[src/rtl/uart_pkg.sv]
// rtl/uart_pkg.sv - serializer state encoding, frame constants and baud helper
package uart_pkg;

  typedef enum logic [2:0] {IDLE, START, DATA, STOP, GAP} uart_state_e;

  localparam int FRAME_BITS = 10;

  function automatic int bit_period(input int clock, input int baud);
    return clock / baud;
  endfunction

endpackage

[src/rtl/uart_tx_serializer.sv]
// rtl/uart_tx_serializer.sv - 8N1 frame sequencer (start, 8 data LSB first, stop, idle gap)
module uart_tx_serializer
  import uart_pkg::*;
#(
  parameter int BIT_PERIOD = 69,
  parameter int GAP_BITS   = 1
) (
  input  logic       clk_i,
  input  logic       rst_ni,
  input  logic       load_i,
  input  logic [7:0] data_i,
  output logic       tx_o,
  output logic       idle_o
);

  localparam int TW = $clog2(BIT_PERIOD * 16);
  localparam logic [TW-1:0] BIT_LAST  = TW'(BIT_PERIOD - 1);
  localparam logic [3:0]    DATA_LAST = 4'(FRAME_BITS - 3);
  // The IDLE accept cycle is the final idle-high cycle of a frame, so the
  // closing phase runs one cycle short to keep a (10+GAP_BITS)*BIT_PERIOD period.
  localparam logic [TW-1:0] STOP_LAST = (GAP_BITS == 0) ? TW'(BIT_PERIOD - 2) : BIT_LAST;
  localparam logic [TW-1:0] GAP_LAST  = (GAP_BITS == 0) ? '0 : TW'(GAP_BITS * BIT_PERIOD - 2);

  uart_state_e     state_q, state_d;
  logic [TW-1:0]   timer_q, timer_d;
  logic [3:0]      bit_idx_q, bit_idx_d;
  logic [7:0]      shreg_q, shreg_d;

  always_comb begin
    state_d   = state_q;
    timer_d   = timer_q + 1'b1;
    bit_idx_d = bit_idx_q;
    shreg_d   = shreg_q;
    tx_o      = 1'b1;
    case (state_q)
      IDLE: begin
        timer_d = '0;
        if (load_i) begin
          state_d   = START;
          shreg_d   = data_i;
          bit_idx_d = '0;
        end
      end
      START: begin
        tx_o = 1'b0;
        if (timer_q == BIT_LAST) begin
          timer_d = '0;
          state_d = DATA;
        end
      end
      DATA: begin
        tx_o = shreg_q[0];
        if (timer_q == BIT_LAST) begin
          timer_d = '0;
          shreg_d = {1'b0, shreg_q[7:1]};
          if (bit_idx_q == DATA_LAST) begin
            bit_idx_d = '0;
            state_d   = STOP;
          end else begin
            bit_idx_d = bit_idx_q + 1'b1;
          end
        end
      end
      STOP: begin
        if (timer_q == STOP_LAST) begin
          timer_d = '0;
          state_d = (GAP_BITS == 0) ? IDLE : GAP;
        end
      end
      GAP: begin
        if (timer_q == GAP_LAST) begin
          timer_d = '0;
          state_d = IDLE;
        end
      end
      default: begin
        timer_d = '0;
        state_d = IDLE;
      end
    endcase
  end

  always_ff @(posedge clk_i) begin
    if (!rst_ni) begin
      state_q   <= IDLE;
      timer_q   <= '0;
      bit_idx_q <= '0;
      shreg_q   <= '0;
    end else begin
      state_q   <= state_d;
      timer_q   <= timer_d;
      bit_idx_q <= bit_idx_d;
      shreg_q   <= shreg_d;
    end
  end

  assign idle_o = (state_q == IDLE);

endmodule

[src/rtl/uart_tx_arbiter.sv]
// rtl/uart_tx_arbiter.sv - round-robin arbiter sharing one UART tx line among NUM_REQ byte sources
// UART_ARB_FIXED_PRIO_EN selects fixed lowest-index-wins priority instead of round-robin.
module uart_tx_arbiter
  import uart_pkg::*;
#(
  parameter int CLOCK_FREQ = 8_000_000,
  parameter int BAUD_RATE  = 115200,
  parameter int NUM_REQ    = 4,
  parameter int GAP_BITS   = 1,
  localparam int IW        = $clog2(NUM_REQ)
) (
  input  logic                 clk,
  input  logic                 rst_n,
  input  logic [NUM_REQ-1:0]   req_valid,
  input  logic [8*NUM_REQ-1:0] req_data,
  output logic [NUM_REQ-1:0]   req_ready,
  output logic                 uart_tx,
  output logic                 busy,
  output logic [IW-1:0]        grant_id
);

  localparam int BIT_PERIOD = bit_period(CLOCK_FREQ, BAUD_RATE);

  logic          ser_idle;
  logic          load;
  logic          any_valid;
  logic [IW-1:0] winner;
  logic [IW-1:0] grant_id_q, grant_id_d;
  logic [7:0]    sel_data;

`ifdef UART_ARB_FIXED_PRIO_EN
  always_comb begin
    any_valid = 1'b0;
    winner    = '0;
    for (int i = NUM_REQ - 1; i >= 0; i--) begin
      if (req_valid[i]) begin
        any_valid = 1'b1;
        winner    = IW'(i);
      end
    end
  end
`else
  logic [IW-1:0] rr_ptr_q, rr_ptr_d;

  function automatic logic [IW-1:0] rr_index(input logic [IW-1:0] base, input int offset);
    return IW'((int'(base) + offset) % NUM_REQ);
  endfunction

  // Walk offsets from far to near so the requester closest to rr_ptr wins.
  always_comb begin
    any_valid = 1'b0;
    winner    = '0;
    for (int k = NUM_REQ - 1; k >= 0; k--) begin
      if (req_valid[rr_index(rr_ptr_q, k)]) begin
        any_valid = 1'b1;
        winner    = rr_index(rr_ptr_q, k);
      end
    end
  end
`endif

  always_comb begin
    req_ready = '0;
    if (rst_n && ser_idle && any_valid) req_ready[winner] = 1'b1;
  end

  assign load     = |(req_valid & req_ready);
  assign sel_data = req_data[int'(winner) * 8 +: 8];

  always_comb begin
    grant_id_d = grant_id_q;
    if (load) grant_id_d = winner;
  end

`ifndef UART_ARB_FIXED_PRIO_EN
  always_comb begin
    rr_ptr_d = rr_ptr_q;
    if (load) rr_ptr_d = (int'(winner) == NUM_REQ - 1) ? '0 : winner + 1'b1;
  end
`endif

  always_ff @(posedge clk) begin
    if (!rst_n) begin
      grant_id_q <= '0;
`ifndef UART_ARB_FIXED_PRIO_EN
      rr_ptr_q   <= '0;
`endif
    end else begin
      grant_id_q <= grant_id_d;
`ifndef UART_ARB_FIXED_PRIO_EN
      rr_ptr_q   <= rr_ptr_d;
`endif
    end
  end

  uart_tx_serializer #(
    .BIT_PERIOD(BIT_PERIOD),
    .GAP_BITS  (GAP_BITS)
  ) u_serializer (
    .clk_i (clk),
    .rst_ni(rst_n),
    .load_i(load),
    .data_i(sel_data),
    .tx_o  (uart_tx),
    .idle_o(ser_idle)
  );

  assign busy     = ~ser_idle;
  assign grant_id = grant_id_q;

endmodule

[config.mk]
export PLATFORM = asap7
export DESIGN_NAME = uart_tx_arbiter
export DESIGN_NICKNAME = d
export VERILOG_FILES = /design/src/rtl/uart_pkg.sv /design/src/rtl/uart_tx_serializer.sv /design/src/rtl/uart_tx_arbiter.sv
export SDC_FILE = /design/constraint.sdc
export NUM_CORES = 1
export LEC_CHECK = 0
export BUFFER_PORTS_ARGS = -buffer_cell BUFx2_ASAP7_75t_R
export CORE_MARGIN = 1.2
export CORE_UTILIZATION = 30
export CORNER = TC
export CTS_CLUSTER_SIZE = 16
export DETAILED_ROUTE_END_ITERATION = 7
export SLEW_MARGIN = 5
export SYNTH_ARGS = -nofsm -noshare
export SYNTH_HDL_FRONTEND = slang
export SYNTH_HIERARCHICAL = 1
export SYNTH_MINIMUM_KEEP_SIZE = 0
export SYNTH_SLANG_ARGS = --single-unit
[constraint.sdc]
# times in ps, capacitances in fF
create_clock -name clk -period 465 [get_ports clk]
set_input_delay 69.75 -clock clk [delete_from_list [all_inputs] [get_ports clk]]
set_output_delay 69.75 -clock clk [all_outputs]
set_load 1 [all_outputs]
==> flow_metrics.tcl, run 1 <==
set metrics [dict create \
    drt_iter0_drc 49 \
    clock_latency_ps 52 \
    synthFlopType "DFFHQNx1" \
    fin_ws_ps 86.1 \
    avgSynthCellArea_um2 0.117 \
    grtUsageTotal 0.0462 \
    required_ps 395 \
    numPortBuffers 45 \
    hold_start "u_serializer/bit_idx_q[1]" \
    grt_util_m4 0.0149 \
    synth_cell_type_count 34 \
    syn_to_final_growth_pct 18.7 \
    route.m4.wl_um 59 \
    grt_max_degree 22 \
    row_count 35 \
    syn_area_um2 28.7 \
    die_width_um 12.2 \
    period_needed_ps 379 \
    slowest_delay_ps 73 \
    final_cell_mix "AND3x1 (54), BUFx2 (50), DFFHQNx1 (30)" \
    worst_pin_slew_ps 129 \
    dp_slack_ps 111 \
    status "complete, no violations" \
    layout_commonest_cell "AND3x1" \
    globalplace.congestion 0.536 \
    fin_setup_tns_ps 0 \
    asyncSetResetFlopFracSynth 0 \
    skew_ps 4.77 \
    seq_area_frac_synth 0.305 \
    clock_sinks 30 \
    startpoint_type "flop" \
    multi_input_area_um2 17.3 \
    worstSetupPathType "flop to primary output" \
    die-area_um2 148 \
    vdd_ir_drop_max_v 0.00309 \
    dp.final_hpwl_um 434 \
    viasPerCell 6.58 \
    wl_m3_um 262 \
    max_freq_ghz 2.64 \
    cts_resized 0 \
    crit_fanout 19 \
    m3_usage 0.0855 \
    holdWs_ps 60.8 \
    wire_per_inst_um 1.63 \
    syn-num-nets 284 \
    slew-limit-headroom 0.597 \
    root_buffer "BUFx2" \
    path_clk_slew_ps 34 \
    postCtsSetupBuffers 0 \
    ys_ff_latch 30 \
    crit_path_cell_trace "AND2x2 -> AO21x2 -> AO221x1 -> AND3x1 -> BUFx2" \
    busiest_layer "M2" \
    totalPowerFinal_uw 409 \
    diodes 0 \
    fillCellCount 449 \
    rr_startpoint "u_serializer/state_q[0]" \
    clock_path_buffers 2 \
    finalSetupViolCount 0 \
    crit_path_end_kind "primary output" \
    crit_slowest_cell "AO221x1" \
    stdcell_area_um2 34.0 \
    drive_above_1_share 0.350 \
    cts_made_buffers 5 \
    hold_path.class "flop to flop" \
    power_density_nw_per_um2 12000 \
    coreArea_um2 91.9 \
    finalWirelength_um 581 \
    drc 0 \
    rsz0062_at_grt "no" \
    regArea_um2 8.75 \
    m2_usage 0.113 \
    initial_core_util 0.312 \
    grt_pass1_vias 2107 \
    grt_pass1_wl_um 926 \
    hold_viol_final 0 \
    drv_cap 0 \
    final_nets 323 \
    cts_tree "built" \
    final_max_slew_viol_count 0 \
    route.vias.total 2343 \
    ios 46 \
    dr.pass1.iters 4 \
    p_leak_uw 0.0289 \
    htreeDepth 2 \
    yosysWarnings 33 \
    synthCells 246 \
    antenna_left 0 \
    crit_start "rr_ptr_q[1]" \
    cp_data_arrival_time_ps 309 \
    overflow 0 \
    wl_m2_um 242 \
    die_y_um 12.2 \
    ctsHoldBuffers 0 \
    place_area_um2 32.7 \
    timing.final.crit_share 0.815 \
]
==> power by group <==
part           switching (µW)  total, µW  internal (µW)
Clock                    29.6       84.0           54.4
Combinational             102        201           98.4
Sequential               19.5        125            105
Total                     152        409            258
==> synth_stat cells (4+ instances only) <==
cell type  count  area, µm²
OA21x2         5      0.510
OR4x1         13       1.33
AO21x1        20       1.75
BUFx2          7      0.510
BUFx6f         4      0.583
OR3x1          7      0.612
NAND2x1       14       1.22
AND3x1        54       4.72
OA211x2        9       1.05
INVx1         21      0.919
AND4x1         5      0.510
DFFHQNx1      30       8.75
AND2x2        13       1.14
BUFx3          5      0.437
NOR2x1         9      0.787
==> area by class of cell <==
type	instances	area share
Inverter	24	0.0326
Timing Repair Buffer	48	0.104
Tap cell	70	0.0600
Clock inverter	1	0.00214
Clock buffer	7	0.0364
Multi-Input combinational cell	176	0.508
Sequential cell	30	0.257
==> worst max-delay path: cells and delay by family, from the launching register on <==
| family | cells | cell delay (ps) |
|---|---|---|
| AO/OA/AOI/OAI | 2 | 99 |
| AND/OR/NAND/NOR | 2 | 67 |
| flip-flops | 1 | 68 |
| buffers and inverters | 1 | 21 |
==> cells by family (layout without fill, tap and decap cells) <==
group / after synthesis / count (layout) / share of synthesized area
xor gates and xnor gates: 3 / 3 / 0.0168
AOI/OAI and AO/OA: 50 / 50 / 0.193
and+or+nand+nor: 123 / 123 / 0.393
buffers and inverters: 40 / 80 / 0.0921
DFF: 30 / 30 / 0.305
==> stage by stage <==
step / instances / util
5_1_grt: 356 / 0.370
4_1_cts: 356 / 0.370
3_5_place_dp: 348 / 0.356
3_3_place_gp: 348 / 0.356
2_1_floorplan: 246 / -
6_report: 356 / 0.370
==> per-layer routing <==
| metal | up-vias | share of wire |
|---|---|---|
| M5 | 0 | 0.028 |
| M7 | - | 0 |
| M3 | 129 | 0.45 |
| M2 | 1243 | 0.42 |
| M4 | 20 | 0.10 |
| M6 | 0 | 0 |
| M1 | 951 | - |
==> path summary, 6_finish.rpt <==
check | endpoint | slack [ps] | depth (start not counted)
worst max register to register | u_serializer/bit_idx_q[2] | 115 | 7
worst min register to register | u_serializer/bit_idx_q[1] | 61 | 1
worst max-delay path | req_ready[2] | 86 | 5
worst min-delay path | u_serializer/bit_idx_q[1] | 61 | 1
==> sequential cells by signal (all words and copies together), names as in the netlist <==
register                count
u_serializer/bit_idx_q      4
u_serializer/shreg_q        8
u_serializer/state_q        3
rr_ptr_q                    2
u_serializer/timer_q       11
grant_id                    2
No activity file was read; power rests on OpenSTA's default activity.
==> run 2, diff against run 1 <==
Clock period 465 ps to 338 ps, I/O delays scaled along.
==> run 2 against run 1 <==
Effect of this change:
- flip-flop and latch count stayed put
- highest routed layer unchanged
- largest cell class unchanged
- routed wire length is 2.8% higher
- critical path depth is 1 higher
- sequential power is 31% higher
==> flow_metrics.tcl, run 2 (synthesis gave the netlist of run 1 again) <==
set metrics [dict create \
    row_count 35 \
    dr.pass1.iters 4 \
    drc 0 \
    root_buffer "BUFx2" \
    coreArea_um2 91.9 \
    rr_worst_depth 9 \
    skew_ps 5.02 \
    diodes 0 \
    cts_tree "built" \
    timing.final.crit_share 0.974 \
    dp.cells 357 \
    clock_sinks 30 \
    crit_fanout 4 \
    holdWs_ps 51.3 \
    die_width_um 12.2 \
    power_density_nw_per_um2 15800 \
    numPortBuffers 45 \
    drive_above_1_share 0.381 \
    fin_ws_ps 8.65 \
    crit_path_end_kind "primary output" \
    final_cell_mix "AND3x1 (54), BUFx2 (49), DFFHQNx1 (29)" \
    dp_slack_ps 25.4 \
    syn_to_final_growth_pct 21.4 \
    fin_cells 369 \
    rsz0062_at_grt "yes" \
    required_ps 287 \
    path_clk_slew_ps 30 \
    max_freq_ghz 3.04 \
    cts_made_buffers 5 \
    die-area_um2 148 \
    layout_commonest_cell "AND3x1" \
    clock_path_buffers 2 \
    slew-limit-headroom 0.708 \
    worstSetupPathType "flop to primary output" \
    initial_core_util 0.312 \
    ios 46 \
    top_regs "u_serializer/timer_q x11, u_serializer/shreg_q x8, u_serializer/bit_idx_q x4" \
    overflow 0 \
    globalplace.congestion 0.549 \
    startpoint_type "flop" \
    final_max_slew_viol_count 0 \
    cp_data_arrival_time_ps 279 \
    hold_path.class "primary input to flop" \
    totalPowerFinal_uw 550 \
    wl_m2_um 259 \
    drv_cap 0 \
    largest_reg_flops 11 \
    grtUsageTotal 0.0491 \
    fin_util 0.379 \
    route.vias.total 2354 \
    route.m4.wl_um 58 \
    wire_per_inst_um 1.62 \
    clock_latency_ps 52 \
    finalSetupViolCount 0 \
    status "complete, no violations" \
    dp.final_hpwl_um 454 \
    htreeDepth 2 \
    grt_pass1_vias 2177 \
    final_nets 336 \
    die_y_um 12.2 \
    vdd_ir_drop_max_v 0.00323 \
    top_register "u_serializer/timer_q" \
    viasPerCell 6.38 \
    hold_viol_final 0 \
    drt_iter0_drc 71 \
    grt_pass1_wl_um 985 \
    hold_depth 4 \
    worst_pin_slew_ps 93.4 \
    grt_max_degree 22 \
    antenna_left 0 \
    p_leak_uw 0.0300 \
    finalWirelength_um 597 \
    wl_m3_um 263 \
    period_needed_ps 329 \
]
-- run 2: final cells by class --
class / instances / area [µm²]
multi-input combinational: 176 / 17.3
clock buffer: 7 / 0.773
tap: 70 / 2.04
timing repair buffer: 61 / 4.75
clock inverter: 1 / 0.0729
fill: 473 / 57.1
inverter: 24 / 1.11
sequential: 30 / 8.76
-- run 2: critical path: stages (launching register included) --
cell and delay (ps):
DFFHQNx1 67, AND2x2 28, AO21x2 26, AOI221x1 30
BUFx3 27, AND3x1 28, BUFx3 20
-- run 2: report_power, final --
part           internal [µW]  leakage, µW  total, µW  switching (µW)
Combinational            154       0.0222        306             153
Sequential               145      0.00672        164            18.9
Clock                   40.9      0.00103       79.1            38.2
Total                    340       0.0300        550             210
-- run 2: per-layer routing --
layer,vias up,part of all wire,global-route usage
M2,1210,0.43,0.122
M5,0,0.027,0.0129
M6,0,0,0
M4,21,0.097,0.0154
M7,-,0,0
M3,146,0.44,0.0902
M1,977,-,-
-- run 2: timing repair --
| action | CTS | global route |
|---|---|---|
| pin swaps | 0 | 1 |
| resized for setup | 0 | 2 |
| setup buffers | 1 | 3 |
| endpoints found under the setup margin | 1 | 4 |
| hold buffers | 0 | 0 |
-- run 2: final timing paths --
| check | from | end | slack, ps |
|---|---|---|---|
| setup / recovery | rr_ptr_q[1] | req_ready[1] | 9 |
| hold / removal | rst_n | u_serializer/bit_idx_q[1] | 51 |
| setup reg to reg | rr_ptr_q[1] | u_serializer/shreg_q[2] | 16 |
| hold reg to reg | u_serializer/bit_idx_q[3] | u_serializer/bit_idx_q[3] | 60 |
-- run 2: metrics by stage --
step / setup TNS (ps) / area (µm²)
4_1_cts: 0 / 34.5
2_1_floorplan: 0 / 28.7
3_5_place_dp: 0 / 33.6
3_3_place_gp: 0 / 33.6
6_report: 0 / 34.8
5_1_grt: -1.75 / 34.8
==> run 3, diff against run 2 <==
Settings changed: REMOVE_ABC_BUFFERS set to 1.
==> run 3 against run 2 <==
Effect of this change:
- maximum frequency increased by 0.77%
- register-to-register slack improved by 4 ps
- global-route usage about the same
- clock-buffer cell count up 1
- hold slack improved by 2.6 ps
- largest power group unchanged
==> flow_metrics.tcl, run 3 (synthesis gave the netlist of run 1 again) <==
set metrics [dict create \
    overflow 0 \
    hold_start "rst_n" \
    cp_data_arrival_time_ps 276 \
    fin_setup_tns_ps 0 \
    finalSetupViolCount 0 \
    rr_startpoint "rr_ptr_q[1]" \
    die_width_um 12.2 \
    clock_sinks 30 \
    antenna_left 0 \
    finalWirelength_um 612 \
    numPortBuffers 45 \
    dp.final_hpwl_um 454 \
    dr.pass1.iters 4 \
    top_register "u_serializer/timer_q" \
    worst_pin_slew_ps 94.2 \
    viasPerCell 6.37 \
    grt_max_degree 22 \
    status "complete, no violations" \
    globalplace.congestion 0.530 \
    cts_tree "built" \
    path_clk_slew_ps 32 \
    ctsHoldBuffers 0 \
    row_count 35 \
    fin_util 0.377 \
    final_cell_mix "AND3x1 (54), BUFx2 (51), DFFHQNx1 (29)" \
    startpoint_type "flop" \
    syn_to_final_growth_pct 20.7 \
    drive_above_1_share 0.377 \
    ios 46 \
    grt_pass1_wl_um 969 \
    crit_start "rr_ptr_q[1]" \
    timing.final.crit_share 0.967 \
    hold_path.class "primary input to flop" \
    hold_viol_final 0 \
    slew-limit-headroom 0.706 \
    worstSetupPathType "flop to primary output" \
    coreArea_um2 91.9 \
    slowest_delay_ps 64 \
    crit_fanout 19 \
    largest_reg_flops 11 \
    die-area_um2 148 \
    die_y_um 12.2 \
    drt_iter0_drc 57 \
    grtUsageTotal 0.0487 \
    dp_slack_ps 28.5 \
    top_regs "u_serializer/timer_q x11, u_serializer/shreg_q x8, u_serializer/bit_idx_q x4" \
    diodes 0 \
    period_needed_ps 327 \
    final_nets 334 \
    clock_latency_ps 51 \
    cts_made_buffers 5 \
    power_density_nw_per_um2 15700 \
    crit_slowest_cell "DFFHQNx1" \
    skew_ps 5.59 \
    rsz0062_at_grt "no" \
    holdWs_ps 54.0 \
    grt_pass1_vias 2084 \
    fin_ws_ps 11.2 \
    final_max_slew_viol_count 0 \
    htreeDepth 2 \
    required_ps 287 \
    vdd_ir_drop_max_v 0.00350 \
    layout_commonest_cell "AND3x1" \
    clock_path_buffers 2 \
    initial_core_util 0.312 \
    drc 0 \
    crit_path_cell_trace "AND2x2 -> AO21x2 -> AO221x1 -> BUFx6f -> AND3x1 -> BUFx2" \
    route.vias.total 2336 \
    max_freq_ghz 3.06 \
    p_leak_uw 0.0297 \
    wire_per_inst_um 1.67 \
    root_buffer "BUFx2" \
    drv_cap 0 \
    crit_path_end_kind "primary output" \
]
==> run 3: changes by cell type in the layout (fill, tap and decap cells not counted), sizes merged <==
cell  change
INV       -1
BUF       -1
==> run 3: through the flow <==
step,cell area (µm²),power (µW),std cells
floorplan,27.1,403,230
global placement,33.4,464,356
detailed placement,33.4,464,356
CTS,34.3,537,365
global route,34.6,563,367
finish,34.6,542,367
==> run 3: area by class of cell <==
| type | instances | area (µm²) |
|---|---|---|
| Inverter | 24 | 1.11 |
| Clock buffer | 8 | 0.758 |
| Fill cell | 458 | 57.3 |
| Sequential cell | 30 | 8.76 |
| Multi-Input combinational cell | 176 | 17.3 |
| Timing Repair Buffer | 59 | 4.65 |
| Tap cell | 70 | 2.04 |
==> run 3: repair_timing <==
| action | 4_1_cts | 5_1_grt |
|---|---|---|
| setup buffers | 1 | 2 |
| gates resized for setup | 2 | 5 |
| setup endpoints to repair | 4 | 4 |
==> run 3: report_power, final <==
| group | total, µW | leakage [µW] | internal [µW] | switching [µW] |
|---|---|---|---|---|
| Combinational | 307 | 0.0221 | 152 | 155 |
| Sequential | 163 | 0.00672 | 145 | 17.4 |
| Clock | 72.2 | 0.000853 | 35.6 | 36.6 |
| Total | 542 | 0.0297 | 332 | 209 |
==> run 3: metal layers <==
layer | GRT usage | vias up | wire, µm
M7 | 0 | - | 0
M6 | 0 | 0 | 0
M5 | 0.00905 | 0 | 8
M4 | 0.0192 | 12 | 69
M3 | 0.0804 | 133 | 258
M2 | 0.131 | 1218 | 276
M1 | - | 973 | -
==> run 3: path summary, 6_finish.rpt <==
path | end | slack (ps) | depth (start not counted)
setup reg to reg | u_serializer/shreg_q[5] | 20 | 9
setup / recovery | req_ready[2] | 11 | 6
hold reg to reg | u_serializer/bit_idx_q[3] | 61 | 2
hold / removal | u_serializer/bit_idx_q[1] | 54 | 4
==> run 3: critical path: cells and delay by family, from the launching register on <==
family / cells / cell delay (ps)
DFF: 1 / 64
AOI/OAI and AO/OA: 2 / 60
and+or+nand+nor: 2 / 52
buffers and inverters: 2 / 47
